File: src/rtl/serial_pkg.sv
// serial_pkg: shared definitions for the bit-serial adder link transmitter.
//   tx_state_t : transmitter FSM states (IDLE, SHIFT, PAD)
//   DEF_W      : default operand width
//   DEF_PAD    : default number of trailing zero bits
//   frame_len  : total bit cycles in one frame (data + pad)
package serial_pkg;

  typedef enum logic [1:0] {
    IDLE,
    SHIFT,
    PAD
  } tx_state_t;

  localparam int unsigned DEF_W   = 4;
  localparam int unsigned DEF_PAD = 2;

  function automatic int unsigned frame_len(input int unsigned w, input int unsigned pad);
    return w + pad;
  endfunction

endpackage

File: src/rtl/piso_shreg.sv
// piso_shreg: W-bit parallel-in / serial-out register, LSB first.
// Right shift with zero fill, so once the data bits are out the serial
// output reads 0.
// Ports:
//   clk   : clock, rising edge
//   rst   : asynchronous active-low reset (clears the register)
//   load  : parallel load of din (has priority over shift)
//   shift : shift right one place, zero into the MSB
//   din   : parallel data
//   sout  : current LSB (registered)
module piso_shreg #(
  parameter int unsigned W = 4
) (
  input  logic         clk,
  input  logic         rst,
  input  logic         load,
  input  logic         shift,
  input  logic [W-1:0] din,
  output logic         sout
);

  logic [W-1:0] q;

  always_ff @(posedge clk or negedge rst) begin
    if (!rst) begin
      q <= '0;
    end else if (load) begin
      q <= din;
    end else if (shift) begin
      q <= q >> 1;
    end
  end

  always_comb sout = q[0];

endmodule

File: src/rtl/serial_operand_tx.sv
// serial_operand_tx: transmit side of the bit-serial adder link.
// Accepts an operand pair on a valid/ready handshake and sends both operands
// LSB first on a/b, one bit per clock, followed by PAD zero bits so the
// receiving serial adder can drain and capture its final carry.
// Optional feature macro: SERIAL_TX_SUB_EN (adds sub input / cin output;
// with sub=1 the B bits go out inverted and cin=1 on bit 0, giving A-B).
// Ports:
//   clk      : clock, rising edge
//   rst      : asynchronous active-low reset
//   in_valid : operand pair offered
//   in_ready : pair can be accepted this cycle (idle, or last frame cycle)
//   in_a     : operand A, sampled on handshake
//   in_b     : operand B, sampled on handshake
//   sub      : (SERIAL_TX_SUB_EN) subtract request, sampled on handshake
//   cin      : (SERIAL_TX_SUB_EN) carry-in strobe on bit 0 of a subtract
//   a, b     : serial operand bits, LSB first, 0 during pad
//   frame    : high on every bit cycle of a frame
//   first    : high on bit 0 only
//   last     : high on the final cycle of the frame
//   busy     : frame in progress (same as frame)
module serial_operand_tx #(
  parameter int unsigned W   = serial_pkg::DEF_W,
  parameter int unsigned PAD = serial_pkg::DEF_PAD
) (
  input  logic         clk,
  input  logic         rst,
  input  logic         in_valid,
  output logic         in_ready,
  input  logic [W-1:0] in_a,
  input  logic [W-1:0] in_b,
`ifdef SERIAL_TX_SUB_EN
  input  logic         sub,
  output logic         cin,
`endif
  output logic         a,
  output logic         b,
  output logic         frame,
  output logic         first,
  output logic         last,
  output logic         busy
);

  import serial_pkg::*;

  localparam int unsigned FLEN = frame_len(W, PAD);
  localparam int unsigned CW   = (FLEN > 1) ? $clog2(FLEN) : 1;
  localparam logic [CW-1:0] LAST_BIT = CW'(W - 1);
  localparam logic [CW-1:0] LAST_CNT = CW'(FLEN - 1);

  tx_state_t     state, state_n;
  logic [CW-1:0] cnt, cnt_n;
  logic          hs;
  logic [W-1:0]  b_load;

  always_comb in_ready = rst & ((state == IDLE) | last);
  always_comb hs = in_valid & in_ready;
  always_comb busy = frame;

`ifdef SERIAL_TX_SUB_EN
  always_comb b_load = sub ? ~in_b : in_b;
`else
  always_comb b_load = in_b;
`endif

  // cnt is the index of the bit cycle currently on the outputs; 'last' is
  // the registered end-of-frame flag, so no PAD state is entered when PAD=0.
  always_comb begin
    state_n = state;
    cnt_n   = cnt;
    case (state)
      IDLE: begin
        if (hs) begin
          state_n = SHIFT;
          cnt_n   = '0;
        end
      end
      default: begin
        if (last) begin
          state_n = hs ? SHIFT : IDLE;
          cnt_n   = '0;
        end else begin
          cnt_n = cnt + CW'(1);
          if (state == SHIFT && cnt == LAST_BIT) begin
            state_n = serial_pkg::PAD;
          end
        end
      end
    endcase
  end

  always_ff @(posedge clk or negedge rst) begin
    if (!rst) begin
      state <= IDLE;
      cnt   <= '0;
      frame <= 1'b0;
      first <= 1'b0;
      last  <= 1'b0;
    end else begin
      state <= state_n;
      cnt   <= cnt_n;
      frame <= (state_n != IDLE);
      first <= hs;
      last  <= (state_n != IDLE) && (cnt_n == LAST_CNT);
    end
  end

`ifdef SERIAL_TX_SUB_EN
  always_ff @(posedge clk or negedge rst) begin
    if (!rst) begin
      cin <= 1'b0;
    end else begin
      cin <= hs & sub;
    end
  end
`endif

  // Both registers shift on every frame cycle; the zero fill provides the pad.
  piso_shreg #(.W(W)) u_sh_a (
    .clk   (clk),
    .rst   (rst),
    .load  (hs),
    .shift (frame),
    .din   (in_a),
    .sout  (a)
  );

  piso_shreg #(.W(W)) u_sh_b (
    .clk   (clk),
    .rst   (rst),
    .load  (hs),
    .shift (frame),
    .din   (b_load),
    .sout  (b)
  );

endmodule
File: config.mk
export PLATFORM = ihp-sg13g2
export DESIGN_NAME = serial_operand_tx
export DESIGN_NICKNAME = d
export VERILOG_FILES = /design/src/rtl/serial_pkg.sv /design/src/rtl/piso_shreg.sv /design/src/rtl/serial_operand_tx.sv
export SDC_FILE = /design/constraint.sdc
export NUM_CORES = 1
export LEC_CHECK = 0
export ABC_AREA = 1
export BUFFER_PORTS_ARGS = -buffer_cell sg13g2_buf_2
export CORE_AREA = 18 18 81 84
export CTS_CLUSTER_SIZE = 4
export DETAILED_ROUTE_END_ITERATION = 10
export DIE_AREA = 0 0 99 102
export PLACE_DENSITY = 0.62
export SLEW_MARGIN = 25
export SYNTH_ARGS = -nofsm -noshare
export SYNTH_HDL_FRONTEND = slang
export SYNTH_SLANG_ARGS = --single-unit
File: constraint.sdc
create_clock -name clk -period 0.9 [get_ports clk]
set_input_delay 0.045 -clock clk [delete_from_list [all_inputs] [get_ports clk]]
set_output_delay 0.045 -clock clk [all_outputs]
set_load 0.05 [all_outputs]
==> impl_metrics.json, run 1 <==
{
  "holdCritPathClass": "input port to register",
  "synth_nets": 99,
  "setup_ws_ns": 0.0408,
  "crit_fanout": 6,
  "slew_headroom_pct": 92.2,
  "leakage_uw": 0.148,
  "antenna_found_initial": 0,
  "nWellTaps": 0,
  "post_synth_mux_area_share_pct": 0,
  "fin_hold_ws_ns": 0.0244,
  "globalRouteOverflowTotal": 0,
  "layout-drive-gt1-share_pct": 31.7,
  "synthesis.area_um2": 1380,
  "clk_path_buf_depth": 2,
  "clock_sinks": 16,
  "total_power_uw": 2700,
  "hold_viol": 0,
  "via_per_inst": 4.89,
  "min_path_cells": 3,
  "cts_root_buf": "buf_2",
  "critPathCaptureType": "register",
  "r2r_start": "state[0]",
  "cap_violations": 0,
  "dieHeight_um": 102,
  "drc": 0,
  "ys_seq_area_share_pct": 56.7,
  "post-dp-hpwl_mm": 1.94,
  "power.density_nw_per_um2": 1580,
  "slew_violations": 0,
  "fin_skew_ns": 0.00369,
  "run_status": "complete, no violations",
  "htreeDepth": 2,
  "clkTransAtPathRegs_ns": 0.05,
  "gp_congestion": 0.484,
  "reg2reg_depth": 7,
  "pre_cts_ws_ns": 0.0307,
  "worstSetupPathType": "register to register",
  "synth_cells": 88,
  "synth-simple-area-share_pct": 30.4,
  "numPortBuffers": 17,
  "synth.ff_latch_count": 16,
  "yosys-top-cells-area": "dfrbpq_1, nand2_1, nor2b_1",
  "synth_xor_area_share_pct": 0,
  "grt.total_usage_pct": 3.81,
  "dieArea_um2": 10100,
  "io_pins": 18,
  "numCtsBuffers": 5,
  "wl_per_cell_um": 20.6,
  "finalCritPeriodShare_pct": 95.5,
  "clk_latency_ns": 0.18,
  "final_nets": 133,
  "worst_slew_pin_slew_ns": 0.197,
  "max_freq_mhz": 1160,
  "hold_end": "u_sh_a.q[2]",
  "yosysTopAreaCell": "dfrbpq_1",
  "antenna_left": 0,
  "area_growth_pct": 23.1,
  "grt_pass1_wl_mm": 3.98,
  "reg2reg_slack_ns": 0.04,
  "min_period_ns": 0.859,
  "via_count": 601,
  "rows": 17,
  "start_util_pct": 34.5,
  "grt_max_degree": 9,
  "hold_start": "in_a[2]",
  "synth_cell_types": 17,
  "die_x_um": 99,
  "drt_first_pass_iters": 3,
  "synth_comb_area_leader": "simple AND/OR/NAND/NOR gates",
  "setup_viol": 0,
  "core_um2": 4010,
  "drt_iter0_markers": 14,
  "peakVddDrop_uv": 7110,
  "critPathLaunchType": "register",
  "r2r_end": "u_sh_a.q[1]",
  "antenna_cells": 0,
  "cts_tree": "done",
  "synth_compound_area_share_pct": 6.56,
  "ys.warnings.count": 1,
  "syn_avg_cell_area_um2": 15.7,
  "cp.required_ns": 0.97,
  "drv_fanout": 0,
  "yosysTopAreaCellShare_pct": 56.7,
  "wl_mm": 2.53,
  "cp.arrival_ns": 0.93,
  "grt_pass1_vias": 626
}
stage by stage:
stage,std cells,TNS [ns],util [%],instance area (um^2)
after CTS,117,0,40.8,1630
final,123,0,42.4,1700
after global routing,123,-0.0452,42.4,1700
after floorplan,88,-0.872,-,1400
after detailed placement,109,0,39.1,1570
after global placement,109,0,39.1,1570
worst max-delay path: stages (launching register included):
cell	delay, ns
dfrbpq_2	0.20
nor2_2	0.08
nor2b_2	0.06
nor2_2	0.07
nand2_2	0.12
buf_1	0.14
nor2_2	0.05
a21oi_1	0.04
logic make-up after synthesis:
| family | Yosys count |
|---|---|
| simple gates | 50 |
| flops | 16 |
| compound gates | 10 |
| buf+inv | 12 |
worst max-delay path by stage:
| stage | end | startpoint | cells after the start |
|---|---|---|---|
| floorplan | u_sh_a.q[1] | last | 7 |
| global placement | u_sh_a.q[1] | state[1] | 7 |
| detailed placement | u_sh_b.q[2] | state[1] | 7 |
| CTS | cnt[1] | state[1] | 6 |
| global route | u_sh_a.q[0] | state[0] | 8 |
| finish | u_sh_a.q[1] | state[0] | 7 |
power breakdown:
part / internal [uW] / switching, uW
Clock: 147 / 167
Sequential: 1360 / 120
Combinational: 351 / 550
metal layers:
metal	global-route usage, %	vias to the layer above	wire length, um
Metal3	6.06	0	1050
Metal4	0	0	0
Metal5	0	-	0
Metal2	9.50	249	1480
Metal1	-	352	-
state kept, by name, indices dropped and copies added (netlist names):
signal    cells
busy          1
cnt           3
first         1
last          1
state         2
u_sh_a.q      4
u_sh_b.q      4
synthesized netlist by cell type:
cell and count:
a21oi_1 8, and2_1 1, buf_1 2, buf_8 1, dfrbpq_1 16, inv_1 9
nand2_1 22, nand2_2 1, nand2b_1 1, nand3_1 3, nand4_1 1, nor2_1 7
nor2_2 3, nor2b_1 9, nor2b_2 1, nor3_2 1, o21ai_1 2
final cells by class:
cell class / instances / area (um^2)
Fill cell: 275 / 2310
Sequential cell: 16 / 791
Multi-Input combinational cell: 60 / 526
Timing Repair Buffer: 30 / 267
Clock buffer: 8 / 67.1
Inverter: 9 / 50.8
placed cells by master (no fill, tap or decap):
cell type,Yosys,final
and2_1,1,1
nor2_1,7,3
nand3_1,3,3
nor2_2,3,7
inv_2,0,1
o21ai_1,2,2
nand2b_1,1,1
buf_2,0,23
nor2b_1,9,9
nand2_1,22,22
dfrbpq_2,0,4
nor2b_2,1,1
nand4_1,1,1
dfrbpq_1,16,12
nand2_2,1,1
inv_1,9,8
nor3_2,1,1
buf_1,2,14
a21oi_1,8,8
buf_8,1,1
timing repair:
item	in CTS	in global routing
resized for setup	0	5
setup buffers	0	6
endpoints found under the setup margin	0	13
hold buffers	0	0
Power figures use the tool's default switching activity.
==> run 2, diff against run 1 <==
--- a/config.mk
+++ b/config.mk
@@ -7,11 +7,11 @@
 export LEC_CHECK = 0
 export ABC_AREA = 1
 export BUFFER_PORTS_ARGS = -buffer_cell sg13g2_buf_2
-export CORE_AREA = 18 18 81 84
+export CORE_MARGIN = 30
+export CORE_UTILIZATION = 30
 export CTS_CLUSTER_SIZE = 4
 export DETAILED_ROUTE_END_ITERATION = 10
-export DIE_AREA = 0 0 99 102
-export PLACE_DENSITY = 0.62
+export PLACE_DENSITY = 0.55
 export SLEW_MARGIN = 25
 export SYNTH_ARGS = -nofsm -noshare
 export SYNTH_HDL_FRONTEND = slang
==> run 2 against run 1 <==
Total power down 2.3%; routed wire length is 1.6% lower; register-to-register slack better by 0.03 ns; utilization decreased by 4.3 points; critical path depth decreased by 1; worst setup slack gained 0.032 ns; critical endpoint is now u_sh_a.q[0]; highest routed layer is now Metal5.
==> impl_metrics.json, run 2 (synthesis gave the netlist of run 1 again) <==
{
  "run_status": "complete, no violations",
  "min_period_ns": 0.827,
  "place_inst": 107,
  "layout-drive-gt1-share_pct": 32.5,
  "peakVddDrop_uv": 12400,
  "cts_root_buf": "buf_2",
  "drt_iter0_markers": 11,
  "cp.arrival_ns": 0.89,
  "fin_hold_ws_ns": 0.0249,
  "clk_latency_ns": 0.18,
  "crit_fanout": 7,
  "drc": 0,
  "grt.total_usage_pct": 2.21,
  "numCtsBuffers": 5,
  "fin_skew_ns": 0.00603,
  "via_count": 594,
  "nWellTaps": 0,
  "max_freq_mhz": 1210,
  "grt_pass1_vias": 622,
  "wl_per_cell_um": 21.3,
  "globalRouteOverflowTotal": 0,
  "htreeDepth": 2,
  "io_pins": 18,
  "cp.required_ns": 0.97,
  "cp_slowest_cell": "dfrbpq_2",
  "multiInputGateArea_um2": 526,
  "critPathLaunchType": "register",
  "fin_tns_setup_ns": 0,
  "core_um2": 4320,
  "grt_pass1_wl_mm": 3.74,
  "setup_viol": 0,
  "top_regs": "u_sh_a.q: 4 flops, u_sh_b.q: 4 flops, cnt: 3 flops",
  "worst_slew_pin_slew_ns": 0.230,
  "clk_path_buf_depth": 2,
  "fin_cells": 117,
  "final_cell_mix": "nand2_1, buf_2, dfrbpq_1",
  "path_cells": "nor2_2, nor2b_2, nor3_2, nor2_2, nand2_1, nand2_1",
  "power.density_nw_per_um2": 1600,
  "slew_violations": 0,
  "rsz0062_at_grt": "no",
  "path_buf_inv": 0,
  "gp_congestion": 0.490,
  "post-dp-hpwl_mm": 2.07,
  "hold_viol": 0,
  "rows": 17,
  "total_power_uw": 2630,
  "grt_max_degree": 9,
  "worstSetupPathType": "register to register",
  "antenna_cells": 0,
  "final_nets": 127,
  "critPathTopFamily": "simple AND/OR/NAND/NOR gates",
  "cp_slowest_stage_delay_ns": 0.20,
  "via_per_inst": 5.08,
  "leakage_uw": 0.169,
  "antenna_left": 0,
  "dieArea_um2": 16400,
  "finalCritPeriodShare_pct": 91.9,
  "die_x_um": 128,
  "fillCellCount": 301,
  "dieHeight_um": 128,
  "cts_tree": "done",
  "drv_fanout": 0,
  "area_growth_pct": 19.2,
  "clock_sinks": 16,
  "holdCritPathClass": "input port to register",
  "numPortBuffers": 17,
  "wl_mm": 2.49,
  "start_util_pct": 32.0,
  "antenna_found_initial": 0,
  "cap_violations": 0,
  "regArea_um2": 791,
  "utilization_pct": 38.2,
  "critPathCaptureType": "register",
  "drt_first_pass_iters": 4,
  "slew_headroom_pct": 90.8,
  "clkTransAtPathRegs_ns": 0.05
}
-- run 2: changes by cell type in the layout (fill, tap and decap cells not counted), sizes merged --
cell | previous run | this run
buf | 38 | 32
-- run 2: area by class of cell --
class / instances / area share, %
Multi-Input combinational cell: 60 / 31.9
Timing Repair Buffer: 24 / 12.9
Clock buffer: 8 / 4.07
Inverter: 9 / 3.08
Sequential cell: 16 / 48.0
-- run 2: power by group --
part	total (uW)	switching (uW)	internal, uW
clock network	306	159	147
registers	1480	116	1360
logic	850	526	325
total	2630	800	1830
-- run 2: worst min-delay path: cells and delay by family --
family        cells  cell delay [ns]
simple gates      2             0.07
buf+inv           1             0.06
-- run 2: final timing paths --
check | startpoint | endpoint | slack, ns | cells after the start
worst max-delay path | state[1] | u_sh_a.q[0] | 0.07 | 6
max in group asynchronous | rst | state[1] | 0.56 | 2
min in group asynchronous | rst | last | 0.05 | 1
worst min register to register | u_sh_b.q[3] | u_sh_b.q[3] | 0.30 | 2
worst min-delay path | in_b[3] | u_sh_b.q[3] | 0.02 | 3
worst max register to register | state[1] | u_sh_a.q[0] | 0.07 | 6
-- run 2: through the flow --
step / worst slack, ns / instance area [um^2]
5_1_grt: 0.00339 / 1650
6_report: 0.0730 / 1650
2_1_floorplan: -0.131 / 1400
3_3_place_gp: 0.0709 / 1560
4_1_cts: 0.0470 / 1630
3_5_place_dp: 0.0641 / 1560
-- run 2: repair_timing --
action,in CTS,in global routing
gates resized for setup,0,3
endpoints found under the setup margin,0,8
hold buffers,0,0
setup buffers,0,2
-- run 2: routing by layer --
layer	routed length [um]	GRT usage, %
Metal2	1170	4.36
Metal4	18	0
Metal3	1290	4.44
Metal5	11	0
==> run 3, diff against run 2 <==
--- a/config.mk
+++ b/config.mk
@@ -5,13 +5,12 @@
 export SDC_FILE = /design/constraint.sdc
 export NUM_CORES = 1
 export LEC_CHECK = 0
-export ABC_AREA = 1
 export BUFFER_PORTS_ARGS = -buffer_cell sg13g2_buf_2
 export CORE_MARGIN = 30
 export CORE_UTILIZATION = 30
 export CTS_CLUSTER_SIZE = 4
 export DETAILED_ROUTE_END_ITERATION = 10
-export PLACE_DENSITY = 0.55
+export PLACE_DENSITY = 0.56
 export SLEW_MARGIN = 25
 export SYNTH_ARGS = -nofsm -noshare
 export SYNTH_HDL_FRONTEND = slang
==> run 3 against run 2 <==
Total power grew 7.1%; largest power group unchanged; final area rose by 3.0%; routed wire length rose by 1.3%; register-to-register slack worse by 0.05 ns.
==> impl_metrics.json, run 3 <==
{
  "drt_first_pass_iters": 4,
  "route.metal3.wl_mm": 1.03,
  "min_period_ns": 0.881,
  "wl_metal2_mm": 1.45,
  "p_int_uw": 2050,
  "cts_root_buf": "buf_2",
  "grt.total_usage_pct": 2.32,
  "clk_latency_ns": 0.19,
  "leakage_uw": 0.170,
  "antenna_left": 0,
  "grt_max_degree": 9,
  "yosysTopAreaCellShare_pct": 58.0,
  "path_cells": "nor2_2, buf_1, o21ai_1, buf_4, mux2_2",
  "numPortBuffers": 17,
  "placed_area_um2": 1550,
  "layout-drive-gt1-share_pct": 32.3,
  "yosys-top-cells-area": "dfrbpq_1, mux2_1, nor4_1",
  "peakVddDrop_uv": 5610,
  "setup_viol": 0,
  "fin_area_um2": 1700,
  "drt_iter0_markers": 28,
  "clk_path_buf_depth": 2,
  "wl_per_cell_um": 25.5,
  "gp_congestion": 0.474,
  "cp_slowest_cell": "dfrbpq_2",
  "start_util_pct": 31.5,
  "syn_avg_cell_area_um2": 21.5,
  "worst_slew_pin_slew_ns": 0.204,
  "globalRouteOverflowTotal": 0,
  "slew_violations": 0,
  "numCtsBuffers": 5,
  "post-dp-hpwl_mm": 1.89,
  "grt_pass1_vias": 573,
  "clkTransAtPathRegs_ns": 0.06,
  "die_x_um": 127,
  "grt_pass1_wl_mm": 3.81,
  "final_nets": 109,
  "synth.ff_latch_count": 16,
  "setup_ws_ns": 0.0195,
  "dieArea_um2": 16200,
  "dieHeight_um": 127,
  "cp_slowest_stage_delay_ns": 0.20,
  "top_regs": "u_sh_a.q: 4 flops, u_sh_b.q: 4 flops, cnt: 3 flops",
  "pwr-share-seq_pct": 51.6,
  "worstSetupPathType": "register to register",
  "synth_cells": 63,
  "run_status": "complete, no violations",
  "io_pins": 18,
  "rsz0062_at_grt": "yes",
  "synthTopCellsByCount": "dfrbpq_1, mux2_1, inv_1, nor4_1",
  "critPathLaunchType": "register",
  "critPathCaptureType": "register",
  "finalCritPeriodShare_pct": 97.8,
  "core_um2": 4290,
  "rows": 17,
  "wl_mm": 2.52,
  "antenna_found_initial": 0,
  "switching_power_uw": 772,
  "area_growth_pct": 25.5,
  "pre_cts_ws_ns": 0.0586,
  "final_cell_mix": "buf_2, buf_1, mux2_1, dfrbpq_1",
  "utilization_pct": 39.6,
  "ys_seq_area_share_pct": 58.0,
  "dr_wl_metal4_um": 46,
  "ys.flop_type": "dfrbpq_1",
  "cp.required_ns": 0.98,
  "via_count": 554,
  "fin_skew_ns": 0.00534,
  "clkPwrFrac_pct": 11.3,
  "synth_cell_types": 20,
  "yosysTopAreaCell": "dfrbpq_1",
  "max_freq_mhz": 1140,
  "via_per_inst": 5.60,
  "drc": 0,
  "crit_fanout": 8,
  "clock_sinks": 16,
  "comb_power_share_pct": 37.1,
  "nWellTaps": 0,
  "synth_nets": 74,
  "cp.arrival_ns": 0.96,
  "htreeDepth": 2,
  "switching_share_pct": 27.4,
  "power.density_nw_per_um2": 1660,
  "hold_viol": 0,
  "ys.warnings.count": 1,
  "cts_tree": "done",
  "antenna_cells": 0,
  "drv_fanout": 0,
  "final_common_cell": "buf_2",
  "cap_violations": 0,
  "slew_headroom_pct": 91.8,
  "holdCritPathClass": "input port to register",
  "synthesis.area_um2": 1350,
  "synth_most_common_cell": "dfrbpq_1"
}
## run 3: cell types whose count changed in the layout (fill, tap and decap cells not counted), moves of 4 or more
cell / change
mux2_1: +13
a21oi_1: -7
inv_1: -4
buf_1: +5
nor2b_1: -6
nand2_1: -19
nor4_1: +4
nor2_2: -6
## run 3: worst paths after layout
kind / startpoint / end / slack, ns / cells past startpoint
max reg2reg: state[1] / u_sh_a.q[0] / 0.02 / 5
max in group asynchronous: rst / cnt[0] / 0.44 / 3
min reg2reg: cnt[2] / last / 0.32 / 2
min: in_b[1] / u_sh_b.q[1] / 0.04 / 2
max: state[1] / u_sh_a.q[0] / 0.02 / 5
min in group asynchronous: rst / busy / 0.19 / 2
## run 3: power by group through the flow
stage,Sequential (uW),Clock (uW),Combinational [uW]
final,1450,318,1050
after global routing,1480,354,1130
after detailed placement,1470,0,917
after global placement,1470,0,916
after floorplan,1570,0,582
after CTS,1460,324,1030
## run 3: cells by family (layout without fill, tap and decap cells)
kind of cell,Yosys count,count (layout),share of synthesized area (%)
AOI/OAI and AO/OA,5,5,3.62
muxes,15,15,20.4
DFF,16,16,58.0
buffers and inverters,7,43,3.76
and+or+nand+nor,20,20,14.2
## run 3: cell type report
class	count	area, um^2
clock buffer	8	67.1
fill	272	2590
inverter	4	21.8
multi-input combinational	40	517
sequential	16	789
timing repair buffer	31	301
## run 3: timing repair
action	4_1_cts	5_1_grt
hold buffers	0	0
pin swaps	2	3
setup buffers	4	2
endpoints found under the setup margin	1	3
gates resized for setup	6	0
## run 3: critical path: cells and delay by family (launching register included)
| family | cells | cell delay [ns] |
|---|---|---|
| simple gates | 1 | 0.05 |
| compound gates | 1 | 0.11 |
| flops | 1 | 0.20 |
| mux | 1 | 0.18 |
| buf+inv | 2 | 0.23 |
## run 3: through the flow
stage | setup TNS [ns] | hold WS [ns] | total power, uW | instances
floorplan | -0.0118 | 0.142 | 2150 | 63
global placement | 0 | 0.238 | 2390 | 85
detailed placement | 0 | 0.241 | 2390 | 85
CTS | 0 | 0.0349 | 2810 | 97
global route | -0.0832 | 0.0228 | 2960 | 99
finish | 0 | 0.0382 | 2820 | 99
## run 3: metal layers
| metal | part of all wire (%) | global-route usage, % |
|---|---|---|
| Metal2 | 57 | 6.18 |
| Metal3 | 41 | 3.43 |
| Metal4 | 1.8 | 0 |
| Metal5 | 0 | 0 |
